This run uses the ASAP7 PDK with modified .lib files. The gates' delay, capacitance and power values were changed, so the results differ from those of the original ASAP7. The other PDK files (.lef, .gds, wire RC) are unchanged.

## config.mk

```make
export PLATFORM = asap7
export DESIGN_NAME = counter_updown_param
export DESIGN_NICKNAME = d
export VERILOG_FILES = /design/src/rtl/counter_updown_param.sv
export SDC_FILE = /design/constraint.sdc
export NUM_CORES = 1
export LEC_CHECK = 0
export ABC_AREA = 1
export BUFFER_PORTS_ARGS = -buffer_cell BUFx4_ASAP7_75t_R
export CAP_MARGIN = 20
export CORE_AREA = 3 3 7.1 7.3
export CORNER = TC
export CTS_CLUSTER_DIAMETER = 40
export DETAILED_ROUTE_END_ITERATION = 10
export DIE_AREA = 0 0 10.1 10.3
export PLACE_DENSITY = 0.68
export SLEW_MARGIN = 0
export SYNTH_ARGS = -nofsm -noshare
export SYNTH_HDL_FRONTEND = slang
export SYNTH_SLANG_ARGS = --single-unit
export TC_NLDM_LIB_FILES = /design/modified/asap7sc7p5t_AO_RVT_TT_nldm_211120.lib /design/modified/asap7sc7p5t_INVBUF_RVT_TT_nldm_220122.lib /design/modified/asap7sc7p5t_OA_RVT_TT_nldm_211120.lib /design/modified/asap7sc7p5t_SIMPLE_RVT_TT_nldm_211120.lib /design/modified/asap7sc7p5t_SEQ_RVT_TT_nldm_220123.lib
```

## constraint.sdc

```tcl
# times in ps, capacitances in fF
create_clock -name clk -period 240 [get_ports clk]
set_clock_uncertainty 10 [all_clocks]
set_input_delay 36 -clock clk [delete_from_list [all_inputs] [get_ports clk]]
set_output_delay 36 -clock clk [all_outputs]
set_load 0.5 [all_outputs]
```

## src/rtl/counter_updown_param.sv

```systemverilog
// Parametrised up/down counter with wrap/saturate, load,
// terminal count, wrap pulse and Gray-coded output.
module counter_updown_param #(
  parameter int WIDTH    = 3,
  parameter int MODULUS  = 8,
  parameter bit SATURATE = 1'b0
) (
  input  logic             clk,
  input  logic             reset,
  input  logic             en,
  input  logic             mode,
  input  logic             load,
  input  logic [WIDTH-1:0] load_value,
  output logic [WIDTH-1:0] count,
  output logic [WIDTH-1:0] gray,
  output logic             tc,
  output logic             wrap
);

  localparam logic [WIDTH-1:0] MAX =
    WIDTH'(MODULUS - 1);
  localparam bit FULL = (MODULUS == (2 ** WIDTH));

  if (WIDTH < 1 || MODULUS < 2 ||
      MODULUS > (2 ** WIDTH)) begin : g_bad_cfg
    $error("counter_updown_param: bad WIDTH/MODULUS");
  end

  logic [WIDTH-1:0] count_q;
  logic [WIDTH-1:0] count_d;
  logic             wrap_q;
  logic             wrap_d;
  logic             at_max;
  logic             at_zero;
  logic             cnt_oor;
  logic             ld_oor;
  logic [WIDTH-1:0] ld_val;

  assign at_max  = (count_q == MAX);
  assign at_zero = (count_q == '0);

  // Range checks vanish when the modulus fills the width.
  if (FULL) begin : g_full
    assign cnt_oor = 1'b0;
    assign ld_oor  = 1'b0;
  end else begin : g_part
    assign cnt_oor = (count_q > MAX);
    assign ld_oor  = (load_value > MAX);
  end

  assign ld_val = ld_oor ? MAX : load_value;

  always_comb begin
    count_d = count_q;
    wrap_d  = 1'b0;
    priority case (1'b1)
      !reset: begin
        count_d = '0;
      end
      load: begin
        count_d = ld_val;
      end
      en && mode: begin
        if (cnt_oor) begin
          count_d = '0;
        end else if (at_max) begin
          if (!SATURATE) begin
            count_d = '0;
            wrap_d  = 1'b1;
          end
        end else begin
          count_d = count_q + 1'b1;
        end
      end
      en && !mode: begin
        if (cnt_oor) begin
          count_d = MAX;
        end else if (at_zero) begin
          if (!SATURATE) begin
            count_d = MAX;
            wrap_d  = 1'b1;
          end
        end else begin
          count_d = count_q - 1'b1;
        end
      end
      default: begin
        count_d = count_q;
      end
    endcase
  end

  always_ff @(posedge clk) begin
    count_q <= count_d;
    wrap_q  <= wrap_d;
  end

  assign count = count_q;
  assign wrap  = wrap_q;
  assign gray  = count_q ^ (count_q >> 1);
  assign tc    = mode ? at_max : at_zero;

endmodule

```

## asap7_excerpts/config.mk

```make
# Excerpt of asap7/config.mk
# The design's config.mk overrides what is set with ?=.
export DONT_USE_CELLS          = *x1p*_ASAP7* *xp*_ASAP7*
export DONT_USE_CELLS          += SDF* ICG*
export PLACE_DENSITY ?= 0.60
export MIN_ROUTING_LAYER       ?= M2
export MIN_CLK_ROUTING_LAYER   ?= M4
export MAX_ROUTING_LAYER       ?= M7
```

## asap7_excerpts/tech.lef

```lef
# Excerpt of asap7/lef/asap7_tech_1x_201209.lef
LAYER M2
  TYPE ROUTING ;
  DIRECTION HORIZONTAL ;
  WIDTH 0.018 ;
  PITCH 0.045 0.036 ;
END M2
LAYER M3
  TYPE ROUTING ;
  DIRECTION VERTICAL ;
  PITCH 0.036 ;
  WIDTH 0.018 ;
END M3
LAYER M4
  TYPE ROUTING ;
  DIRECTION HORIZONTAL ;
  PITCH 0.048 ;
  WIDTH 0.024 ;
END M4
LAYER M5
  TYPE ROUTING ;
  DIRECTION VERTICAL ;
  PITCH 0.048 ;
  WIDTH 0.024 ;
END M5
LAYER M6
  TYPE ROUTING ;
  DIRECTION HORIZONTAL ;
  PITCH 0.064 ;
  WIDTH 0.032 ;
END M6
LAYER M7
  TYPE ROUTING ;
  DIRECTION VERTICAL ;
  PITCH 0.064 ;
  WIDTH 0.032 ;
  TYPE ROUTING ;
  DIRECTION VERTICAL ;
END M7
# Excerpt of asap7/lef/asap7sc7p5t_28_R_1x_220121a.lef
SITE asap7sc7p5t
  CLASS CORE ;
  SIZE 0.054 BY 0.270 ;
END asap7sc7p5t
```

## asap7_excerpts/setRC.tcl

```tcl
# Excerpt of asap7/setRC.tcl
# Resistance in kohm and capacitance in fF, per um of wire. Final timing uses extracted values instead.
set_layer_rc -layer M2 -resistance 4.62311E-02 -capacitance 1.84542E-01
set_layer_rc -layer M3 -resistance 3.63251E-02 -capacitance 1.53955E-01
set_layer_rc -layer M4 -resistance 2.03083E-02 -capacitance 1.89434E-01
set_layer_rc -layer M5 -resistance 1.93005E-02 -capacitance 1.71593E-01
set_layer_rc -layer M6 -resistance 1.18619E-02 -capacitance 1.76146E-01
set_layer_rc -layer M7 -resistance 1.25311E-02 -capacitance 1.47030E-01
set_wire_rc -signal -resistance 3.23151E-02 -capacitance 1.73323E-01
set_wire_rc -clock -resistance 5.13971E-02 -capacitance 1.44549E-01
```

## asap7_excerpts/modified/cells.lib

```liberty
/* modified .lib: these are not the original PDK's values */
/* An excerpt, not the whole library; the values are the modified ones that the flow read. Cells:
   for some kinds of gate, the type with the most total area after synthesis. It also covers part of
   the worst setup path after layout. Delay tables are given for some arcs of that path, cut to the
   rows and columns near its slews and loads. Of an arc's conditions, only those that set its delay
   on the path are kept. The other tables are samples, cut to their first index points. All files
   have the units and conditions of the first. Everything else is left out. */
/* /design/modified/asap7sc7p5t_AO_RVT_TT_nldm_211120.lib (modified) */
library (asap7sc7p5t_AO_RVT_TT_nldm_211120) {
  delay_model : table_lookup;
  capacitive_load_unit (1,ff);
  leakage_power_unit : "1pW";
  time_unit : "1ps";
  voltage_unit : "1V";
  input_threshold_pct_fall : 50;
  input_threshold_pct_rise : 50;
  nom_voltage : 0.7;
  output_threshold_pct_fall : 50;
  output_threshold_pct_rise : 50;
  slew_lower_threshold_pct_fall : 10;
  slew_lower_threshold_pct_rise : 10;
  slew_upper_threshold_pct_fall : 90;
  slew_upper_threshold_pct_rise : 90;
  lu_table_template (delay_template_7x7_x1) {
    variable_1 : input_net_transition;
    variable_2 : total_output_net_capacitance;
  }
  power_lut_template (power_template_7x7_x1) {
    variable_1 : input_transition_time;
    variable_2 : total_output_net_capacitance;
  }
  cell (AO22x1_ASAP7_75t_R) {
    area : 0.13122;
    leakage_power () {
      value : 88.8368;
    }
    pin (Y) {
      direction : output;
      function : "(A1 * A2) + (B1 * B2)";
      max_capacitance : 46.08;
      internal_power () {
        related_pin : "B2";
        when : "(!A1 * !A2 * B1)";
        rise_power (power_template_7x7_x1) {
          index_1 ("5, 10, 20");
          index_2 ("0.72, 1.44, 2.88");
          values ( \
            "0.130724, 0.136081, 0.141152", \
            "0.127159, 0.13197, 0.137154", \
            "0.121135, 0.124301, 0.129116" \
          );
        }
      }
    }
    pin (A1) {
      direction : input;
      capacitance : 0.369553;
    }
    pin (A2) {
      direction : input;
      capacitance : 0.40449;
    }
    pin (B1) {
      direction : input;
      capacitance : 0.392963;
    }
    pin (B2) {
      direction : input;
      capacitance : 0.419208;
    }
  }
  cell (AOI22x1_ASAP7_75t_R) {
    area : 0.1458;
    pin (Y) {
      direction : output;
      function : "(!A1 * !B1) + (!A1 * !B2) + (!A2 * !B1) + (!A2 * !B2)";
      max_capacitance : 46.08;
      timing () {
        related_pin : "A1";
        timing_sense : negative_unate;
        timing_type : combinational;
        when : "(A2 * !B1 * B2)";
        cell_rise (delay_template_7x7_x1) {
          index_1 ("10, 20");
          index_2 ("1.44, 2.88");
          values ( \
            "15.7911, 21.3088", \
            "19.012, 24.5615" \
          );
        }
      }
    }
    pin (A1) {
      direction : input;
      capacitance : 1.06054;
    }
    pin (A2) {
      direction : input;
      capacitance : 1.19342;
    }
    pin (B1) {
      direction : input;
      capacitance : 0.96768;
    }
    pin (B2) {
      direction : input;
      capacitance : 1.11014;
    }
  }
}
/* /design/modified/asap7sc7p5t_INVBUF_RVT_TT_nldm_220122.lib (modified) */
library (asap7sc7p5t_INVBUF_RVT_TT_nldm_211120) {
  lu_table_template (delay_template_7x7_x1) {
    variable_1 : input_net_transition;
    variable_2 : total_output_net_capacitance;
  }
  cell (BUFx2_ASAP7_75t_R) {
    area : 0.0729;
    leakage_power () {
      value : 98.2267;
    }
    pin (Y) {
      direction : output;
      function : "A";
      max_capacitance : 92.16;
    }
    pin (A) {
      direction : input;
      capacitance : 0.539622;
    }
  }
  cell (BUFx6f_ASAP7_75t_R) {
    area : 0.1458;
    pin (Y) {
      direction : output;
      function : "A";
      max_capacitance : 184.32;
      timing () {
        related_pin : "A";
        timing_sense : positive_unate;
        timing_type : combinational;
        cell_fall (delay_template_7x7_x1) {
          index_1 ("10, 20, 40");
          index_2 ("2.88, 5.76");
          values ( \
            "21.5767, 24.3222", \
            "25.9377, 28.6443", \
            "33.2739, 36.1148" \
          );
        }
      }
    }
    pin (A) {
      direction : input;
      capacitance : 1.2149;
    }
  }
  cell (INVx1_ASAP7_75t_R) {
    area : 0.04374;
    leakage_power () {
      value : 27.6258;
    }
    pin (Y) {
      direction : output;
      function : "!A";
      max_capacitance : 46.08;
    }
    pin (A) {
      direction : input;
      capacitance : 0.508341;
    }
  }
  cell (INVx2_ASAP7_75t_R) {
    area : 0.05832;
    pin (Y) {
      direction : output;
      function : "!A";
      max_capacitance : 92.16;
      timing () {
        related_pin : "A";
        timing_sense : negative_unate;
        timing_type : combinational;
        cell_fall (delay_template_7x7_x1) {
          index_1 ("20, 40");
          index_2 ("1.44, 2.88, 5.76");
          values ( \
            "15.4481, 20.8936, 29.1518", \
            "20.2857, 27.8123, 39.0127" \
          );
        }
      }
    }
    pin (A) {
      direction : input;
      capacitance : 0.978104;
    }
  }
}
/* /design/modified/asap7sc7p5t_OA_RVT_TT_nldm_211120.lib (modified) */
library (asap7sc7p5t_OA_RVT_TT_nldm_211120) {
  lu_table_template (delay_template_7x7_x1) {
    variable_1 : input_net_transition;
    variable_2 : total_output_net_capacitance;
  }
  cell (OAI21x1_ASAP7_75t_R) {
    area : 0.11664;
    leakage_power () {
      value : 84.051;
    }
    pin (Y) {
      direction : output;
      function : "(!A1 * !A2) + (!B)";
      max_capacitance : 46.08;
      timing () {
        related_pin : "A1";
        timing_sense : negative_unate;
        timing_type : combinational;
        cell_rise (delay_template_7x7_x1) {
          index_1 ("5, 10");
          index_2 ("0.72, 1.44, 2.88");
          values ( \
            "14.1543, 18.0585, 25.807", \
            "16.2326, 20.176, 27.9733" \
          );
        }
      }
    }
    pin (A1) {
      direction : input;
      capacitance : 0.878796;
    }
    pin (A2) {
      direction : input;
      capacitance : 0.752473;
    }
    pin (B) {
      direction : input;
      capacitance : 0.988045;
    }
  }
}
/* /design/modified/asap7sc7p5t_SIMPLE_RVT_TT_nldm_211120.lib (modified) */
library (asap7sc7p5t_SIMPLE_RVT_TT_nldm_211120) {
  lu_table_template (delay_template_7x7_x1) {
    variable_1 : input_net_transition;
    variable_2 : total_output_net_capacitance;
  }
  power_lut_template (power_template_7x7_x1) {
    variable_1 : input_transition_time;
    variable_2 : total_output_net_capacitance;
  }
  cell (AND2x4_ASAP7_75t_R) {
    area : 0.1458;
    leakage_power () {
      value : 251.641;
    }
    pin (Y) {
      direction : output;
      function : "(A * B)";
      max_capacitance : 184.32;
      timing () {
        related_pin : "A";
        timing_sense : positive_unate;
        timing_type : combinational;
        cell_rise (delay_template_7x7_x1) {
          index_1 ("5, 10");
          index_2 ("2.88, 5.76");
          values ( \
            "19.2518, 22.8807", \
            "20.4751, 24.1113" \
          );
        }
      }
    }
    pin (A) {
      direction : input;
      capacitance : 1.08419;
    }
    pin (B) {
      direction : input;
      capacitance : 1.0456;
    }
  }
  cell (NAND2x2_ASAP7_75t_R) {
    area : 0.1458;
    leakage_power () {
      value : 116.781;
    }
    pin (Y) {
      direction : output;
      function : "(!A) + (!B)";
      max_capacitance : 92.16;
      timing () {
        related_pin : "A";
        timing_sense : negative_unate;
        timing_type : combinational;
        cell_rise (delay_template_7x7_x1) {
          index_1 ("40, 80, 160");
          index_2 ("1.44, 2.88, 5.76");
          values ( \
            "33.4808, 39.9478, 50.696", \
            "45.6667, 54.7965, 69.2772", \
            "63.5512, 75.7283, 95.4227" \
          );
        }
      }
    }
    pin (A) {
      direction : input;
      capacitance : 1.80673;
    }
    pin (B) {
      direction : input;
      capacitance : 1.91715;
    }
  }
  cell (NOR2x1_ASAP7_75t_R) {
    area : 0.08748;
    leakage_power () {
      value : 36.9283;
    }
    pin (Y) {
      direction : output;
      function : "(!A * !B)";
      max_capacitance : 46.08;
      timing () {
        related_pin : "A";
        timing_sense : negative_unate;
        timing_type : combinational;
        cell_rise (delay_template_7x7_x1) {
          index_1 ("5, 10");
          index_2 ("0.72, 1.44, 2.88");
          values ( \
            "9.59102, 12.4904, 18.2021", \
            "11.1448, 14.0671, 19.8085" \
          );
        }
      }
      internal_power () {
        related_pin : "B";
        rise_power (power_template_7x7_x1) {
          index_1 ("5, 10, 20");
          index_2 ("0.72, 1.44, 2.88");
          values ( \
            "0.25317, 0.258132, 0.261697", \
            "0.245144, 0.252778, 0.254896", \
            "0.239632, 0.243701, 0.24822" \
          );
        }
      }
    }
    pin (A) {
      direction : input;
      capacitance : 0.841142;
    }
    pin (B) {
      direction : input;
      capacitance : 0.854431;
    }
  }
  cell (XOR2x1_ASAP7_75t_R) {
    area : 0.17496;
    leakage_power () {
      value : 169.412;
    }
    pin (Y) {
      direction : output;
      function : "(A * !B) + (!A * B)";
      max_capacitance : 46.08;
      timing () {
        related_pin : "A";
        timing_sense : positive_unate;
        timing_type : combinational;
        when : "!B";
        cell_rise (delay_template_7x7_x1) {
          index_1 ("5, 10");
          index_2 ("0.72, 1.44");
          values ( \
            "16.8457, 19.9355", \
            "18.5214, 21.5506" \
          );
        }
      }
    }
    pin (A) {
      direction : input;
      capacitance : 1.30634;
    }
    pin (B) {
      direction : input;
      capacitance : 1.30942;
    }
  }
}
/* /design/modified/asap7sc7p5t_SEQ_RVT_TT_nldm_220123.lib (modified) */
library (asap7sc7p5t_SEQ_RVT_TT_nldm_220123) {
  lu_table_template (delay_template_7x7) {
    variable_1 : input_net_transition;
    variable_2 : total_output_net_capacitance;
  }
  power_lut_template (passive_power_template_7x1) {
    variable_1 : input_transition_time;
  }
  cell (DFFHQNx1_ASAP7_75t_R) {
    area : 0.2916;
    leakage_power () {
      value : 114.868;
    }
    pin (QN) {
      direction : output;
      function : "IQN";
      max_capacitance : 46.08;
      timing () {
        related_pin : "CLK";
        timing_sense : non_unate;
        timing_type : rising_edge;
        cell_fall (delay_template_7x7) {
          index_1 ("5, 10, 20");
          index_2 ("1.44, 2.88");
          values ( \
            "69.8682, 81.344", \
            "72.2658, 83.7427", \
            "76.7824, 88.2569" \
          );
        }
      }
    }
    pin (CLK) {
      direction : input;
      capacitance : 0.446252;
      internal_power () {
        when : "(!D * !QN)";
        fall_power (passive_power_template_7x1) {
          index_1 ("5, 10");
          values ( \
            "0.900924, 0.895536" \
          );
        }
      }
    }
    pin (D) {
      direction : input;
      capacitance : 0.525293;
    }
    ff (IQN,IQNN) {
      clocked_on : "CLK";
      next_state : "!D";
    }
  }
}
```

The following results are with the modified .lib, not the original.
* After elaboration in Yosys (flattened, before gate mapping)
Index checks and enable logic that the tools add are counted.
Widths: inputs -> output; s select.
** Storage, ports and cells
- Logic and storage cells :: 23
- Register bits after elaboration :: 4
- Output and inout bits :: 8
** Cells by class
- Bitwise logic cells :: 2
- Add/subtract/negate cells :: 2
- Multiplexer cells :: 10
- Reduce and logical (&&, ||, !) cells :: 6
- Eq/ne operators :: 1
** Operator list (count)
- $mux 3 :: 5
- $mux 1 :: 5
- $add 3x1->3 const B :: 1
- $eq 3x3->1 const B :: 1
- $logic_not 3->1 :: 1
- $reduce_bool 3->1 :: 1
- $sub 3x1->3 const B :: 1
- $xor 3x2->3 :: 1
- $logic_and 1x1->1 :: 2
- $reduce_or 2->1 :: 1
- $logic_not 1->1 :: 1
- $not 1->1 :: 1

* Logic depth before layout (Yosys ltp)
- Depth in word-level cells :: 5
- Mapped depth :: 7

* Least setup slack after synthesis
No wires, ideal clock.
- Kind :: register to register
- Start :: register count_q[1], in the netlist count[1]
- End :: register count_q[1], in the netlist count[1]
- Data arrival time :: 207.7 ps
- Setup slack :: -5.6 ps
- Stages on the path, launching flop included :: 6
- Buffers on the path :: 0
- Cells stage by stage :: DFFHQNx1 > NAND2x2 > AND2x4 > XOR2x1 > AOI21x1 > NOR2x2
** On the way
- Longest elaborated chain between the ends :: 5
- Elaborated cells between the ends (all ways) :: 9
** Ends and longest elaborated chain
- start, declared :: RTL line 29 : logic [WIDTH-1:0] count_q;
- start signal, assigned :: RTL line 94 : count_q <= count_d;
- $sub 3x1->3 or $logic_not 3->1 (tied branches) :: RTL line 84, 40
- $mux 3 :: RTL line 78 : end else if (at_zero) begin
- $mux 3 :: RTL line 56 : priority case (1'b1)
- $mux 3 * (2 in a row) :: RTL line 56
Every way passes the cells marked *; elsewhere a longest branch is shown, timed or not. The select of a mux whose other input is x is not followed.
A chain may end at the register's enable or synchronous reset.

* Worst setup path in the final report
- Start :: register count_q[0], in the netlist count[0]
- End :: output port tc
** On the way
- Longest elaborated chain between the ends :: 2
- Elaborated cells between the ends (all ways) :: 3
** Ends and longest elaborated chain
- $eq 3x3->1 or $logic_not 3->1 (tied branches) :: RTL line 39, 40
- $mux 1 * :: RTL line 101 : assign tc = mode ? at_max : at_zero;
- end, declared :: RTL line 16 : output logic tc,
Every way passes the cells marked *; elsewhere a longest branch is shown, timed or not.

* The excerpt's cells in the synthesized netlist
** Instances and area
- DFFHQNx1 :: count 4, total area 1.166 um^2
- NOR2x1 :: count 7, total area 0.612 um^2
- AO22x1 :: count 3, total area 0.394 um^2
- AND2x4 :: count 2, total area 0.292 um^2
- INVx1 :: count 6, total area 0.262 um^2
- XOR2x1 :: count 1, total area 0.175 um^2
- AOI22x1 :: count 1, total area 0.146 um^2
- NAND2x2 :: count 1, total area 0.146 um^2
- INVx2 :: count 2, total area 0.117 um^2
- OAI21x1 :: count 1, total area 0.117 um^2
- BUFx2 :: count 1, total area 0.073 um^2
- types not in the excerpt (8) :: count 13, total area 1.545 um^2
- all cells :: count 42, total area 5.045 um^2

* Slew, load and delay along the final worst setup path
With extracted wires. A load is pins plus wire; the timer also models wire resistance, so a delay can differ from the table's value at that load.
** Launch
- Kind :: register to output
- Clock arrival at the launching flip-flop :: 41.7 ps
** Arc by arc
- DFFHQNx1 :: arc CLK -> QN, edges rise -> fall, input wire delay 0.0 ps, input transition 10.8 ps, fanout 2, output load 2.46 fF, cell delay 80.7 ps, output arrival 122.4 ps
- NAND2x2 :: arc A -> Y, edges fall -> rise, input wire delay 0.2 ps, input transition 45.0 ps, fanout 2, output load 1.86 fF, cell delay 37.0 ps, output arrival 159.5 ps
- INVx2 :: arc A -> Y, edges rise -> fall, input wire delay 0.2 ps, input transition 36.6 ps, fanout 1, output load 1.08 fF, cell delay 17.6 ps, output arrival 177.3 ps
- AOI22x1 :: arc A1 -> Y, edges fall -> rise, input wire delay 0.1 ps, input transition 18.6 ps, fanout 1, output load 2.32 fF, cell delay 21.8 ps, output arrival 199.2 ps
- INVx4 :: arc A -> Y, edges rise -> fall, input wire delay 0.3 ps, input transition 30.0 ps, fanout 2, output load 1.94 fF, cell delay 15.8 ps, output arrival 215.4 ps
- BUFx6f :: arc A -> Y, edges fall -> fall, input wire delay 0.1 ps, input transition 16.3 ps, fanout 1, output load 0.76 fF, cell delay 22.3 ps, output arrival 237.8 ps
** End of the path
- Data arrival time :: 237.9 ps
- Data required time :: 194.0 ps
- Setup slack :: -43.9 ps

The following results are with the modified .lib, not the original.
==> reports/results.ini <==
[run_status]
violations=negative setup slack
status=complete, but fails checks

[placed_design]
routabilityCongestion=0.451
io_buffers=15
placedCellCount=92
place_ws_ps=-13.4
dp_hpwl_um=112

[setup_path]
cp_max_fo=2
rr_worst_depth=8
required_ps=194
regToRegEndpoint=count[1]
reg2reg_slack_ps=-25
arrival_ps=238
crit_path_end_kind=primary output
reg2reg_from=count[1]
worst-setup-path-type=reg -> out
start_kind=register

[timing]
slew_headroom=0.823
finalCritPeriodShare=1.18
whs_ps=19.7
setup_violations=10
slew_viol_final=0
finalSetupTns_ps=-237
hold_violations=0
fmax_mhz=3520
worstMarginPinSlew_ps=56.5
layout_min_cycle_time_ps=284
rsz0062_at_grt=yes
setup_ws_ps=-43.9

[route]
finalWirelength_um=120
first_iter_violations=6
vias=406
firstDrtPassIters=2
vias_per_cell=4.06
wire_per_inst_um=1.20
drcViolationCount=0
ant_nets=0

[grt]
grt_usage=0.0161
grt_max_degree=6
grt_pass1_vias=426
overflow=0
grt_pass1_wl_um=193

[cells_and_area]
nets=80
syn_to_final_growth_pct=81.2
instances_no_fill=100
final_layout_size_suffix_gt1_frac=0.657
insertedDiodeCount=0
nFillCells=86

[min_path]
hold_path_depth=2
min_to=count[0]
hold_path_startpoint=reset
hold_class=in -> reg

[synthesis]
ys.flop_type=DFFHQNx1
yosys_warnings=1
syn_area_um2=5.05
syn_avg_cell_area_um2=0.120
syn-instance-count=42
synth_top_area_share=0.231
ys_seq_area_frac=0.231
yosys-top-cells-count=NOR2x1 (7), INVx1 (6), DFFHQNx1 (4)
synth_top_cells_by_area=DFFHQNx1 (23%), NOR2x1 (12%), AO22x1 (7.8%)
synth_most_common_cell=NOR2x1
synth_top_area_cell=DFFHQNx1
synth_seq_cells=4
synth_fp_nets=50
synth_cell_type_count=19
synthArstFlopShare=0

[cts]
clkTransAtPathRegs_ps=11
clock_sinks=4
numCtsBuffers=3
htree_levels=1
cts_max_path_buffers=2
cts_tree=built
clk_latency_ps=42
cts_hold_buf=0
clock-root-buffer=BUFx2

[floorplan]
initial_core_util=0.308
fp.dieW_um=10.1
die_h_um=10.3
io_pins=16
dieArea_um2=104
core-area_um2=16.4
floorplan.rows=15

[power_and_ir_drop]
sw_frac_of_total=0.244
power.leakage_nw=6.18
peakVddDrop_mv=2.40
fin_total_pwr_w=0.0000925
p_per_area_nw_per_um2=10100
p_sw_w=0.0000226
seqPwrFrac=0.376
intPower_w=0.0000699
pwr-share-comb=0.421
p_clk_frac=0.203

[job]
max-cap-violations=0

-- state kept, by name, summed over array words and instances (netlist names) --
name and cells:
count 3, wrap 1
-- worst max path at each step --
stage,to,startpoint,depth (start not counted)
after floorplan,count[1],count[1],5
after global placement,count[1],count[1],7
after detailed placement,count[2],count[1],8
after CTS,tc,count[1],5
after global routing,tc,count[0],5
final,tc,count[0],5
-- worst max-delay path, stage by stage, from the launching register on --
cell and delay [ps]:
DFFHQNx1 81, NAND2x2 37, INVx2 18, AOI22x1 22, INVx4 16, BUFx6f 22
-- cells in the final DEF (no fill, tap or decap) --
cell type / netlist / final
XOR2x1: 1 / 1
AOI21x1: 3 / 3
NAND2x1: 1 / 1
AND2x2: 2 / 2
BUFx4: 0 / 9
INVx3: 0 / 1
INVx1: 6 / 4
INVx5: 0 / 1
BUFx3: 0 / 8
BUFx2: 1 / 3
NAND2x2: 1 / 1
BUFx6f: 0 / 9
AO22x1: 3 / 3
XOR2x2: 1 / 1
DFFHQNx1: 4 / 4
NOR2x2: 2 / 3
INVx2: 2 / 2
AOI22x1: 1 / 1
NOR2x1: 7 / 6
AND3x4: 1 / 1
INVx4: 2 / 2
OA21x2: 1 / 1
OAI21x1: 1 / 1
AND2x4: 2 / 2
-- routing by layer --
layer,global-route usage,part of all wire,vias to the layer above,wire (um)
M5,0.0118,0.10,0,12
M2,0.0227,0.30,190,36
M4,0.0228,0.21,14,25
M3,0.0247,0.38,19,46
M7,0,0,-,0
M6,0,0,0,0
M1,-,-,183,-
-- stage by stage --
step,utilization,area [um2]
final,0.557,9.14
after global routing,0.557,9.14
after CTS,0.548,8.98
after detailed placement,0.482,7.90
after global placement,0.482,7.90
after floorplan,-,5.04
-- power groups by stage --
stage | sequential [W] | clock [W] | combinational [W]
after floorplan | 0.0000363 | 0 | 0.0000169
after global routing | 0.0000349 | 0.0000204 | 0.0000410
final | 0.0000348 | 0.0000188 | 0.0000389
after detailed placement | 0.0000355 | 0 | 0.0000318
after CTS | 0.0000348 | 0.0000190 | 0.0000385
after global placement | 0.0000355 | 0 | 0.0000317
-- area by class of cell --
| class | count | area [um2] | share of cell area |
|---|---|---|---|
| Clock buffer | 3 | 0.219 | 0.0239 |
| Inverter | 10 | 0.642 | 0.0702 |
| Multi-Input combinational cell | 27 | 3.31 | 0.362 |
| Sequential cell | 4 | 1.17 | 0.128 |
| Tap cell | 30 | 0.875 | 0.0957 |
| Timing Repair Buffer | 26 | 2.93 | 0.321 |
-- timing repair --
action                                  CTS  global route
pin swaps                                 5             3
gates resized for setup                  16             6
endpoints found under the setup margin    9            10
setup buffers                             5             1
-- cell families after synthesis --
| family | share of synthesized area |
|---|---|
| xor gates and xnor gates | 0.0665 |
| buffers and inverters | 0.124 |
| AOI/OAI and AO/OA | 0.220 |
| DFF | 0.231 |
| and+or+nand+nor | 0.358 |
(Power assumes the default switching activity.)
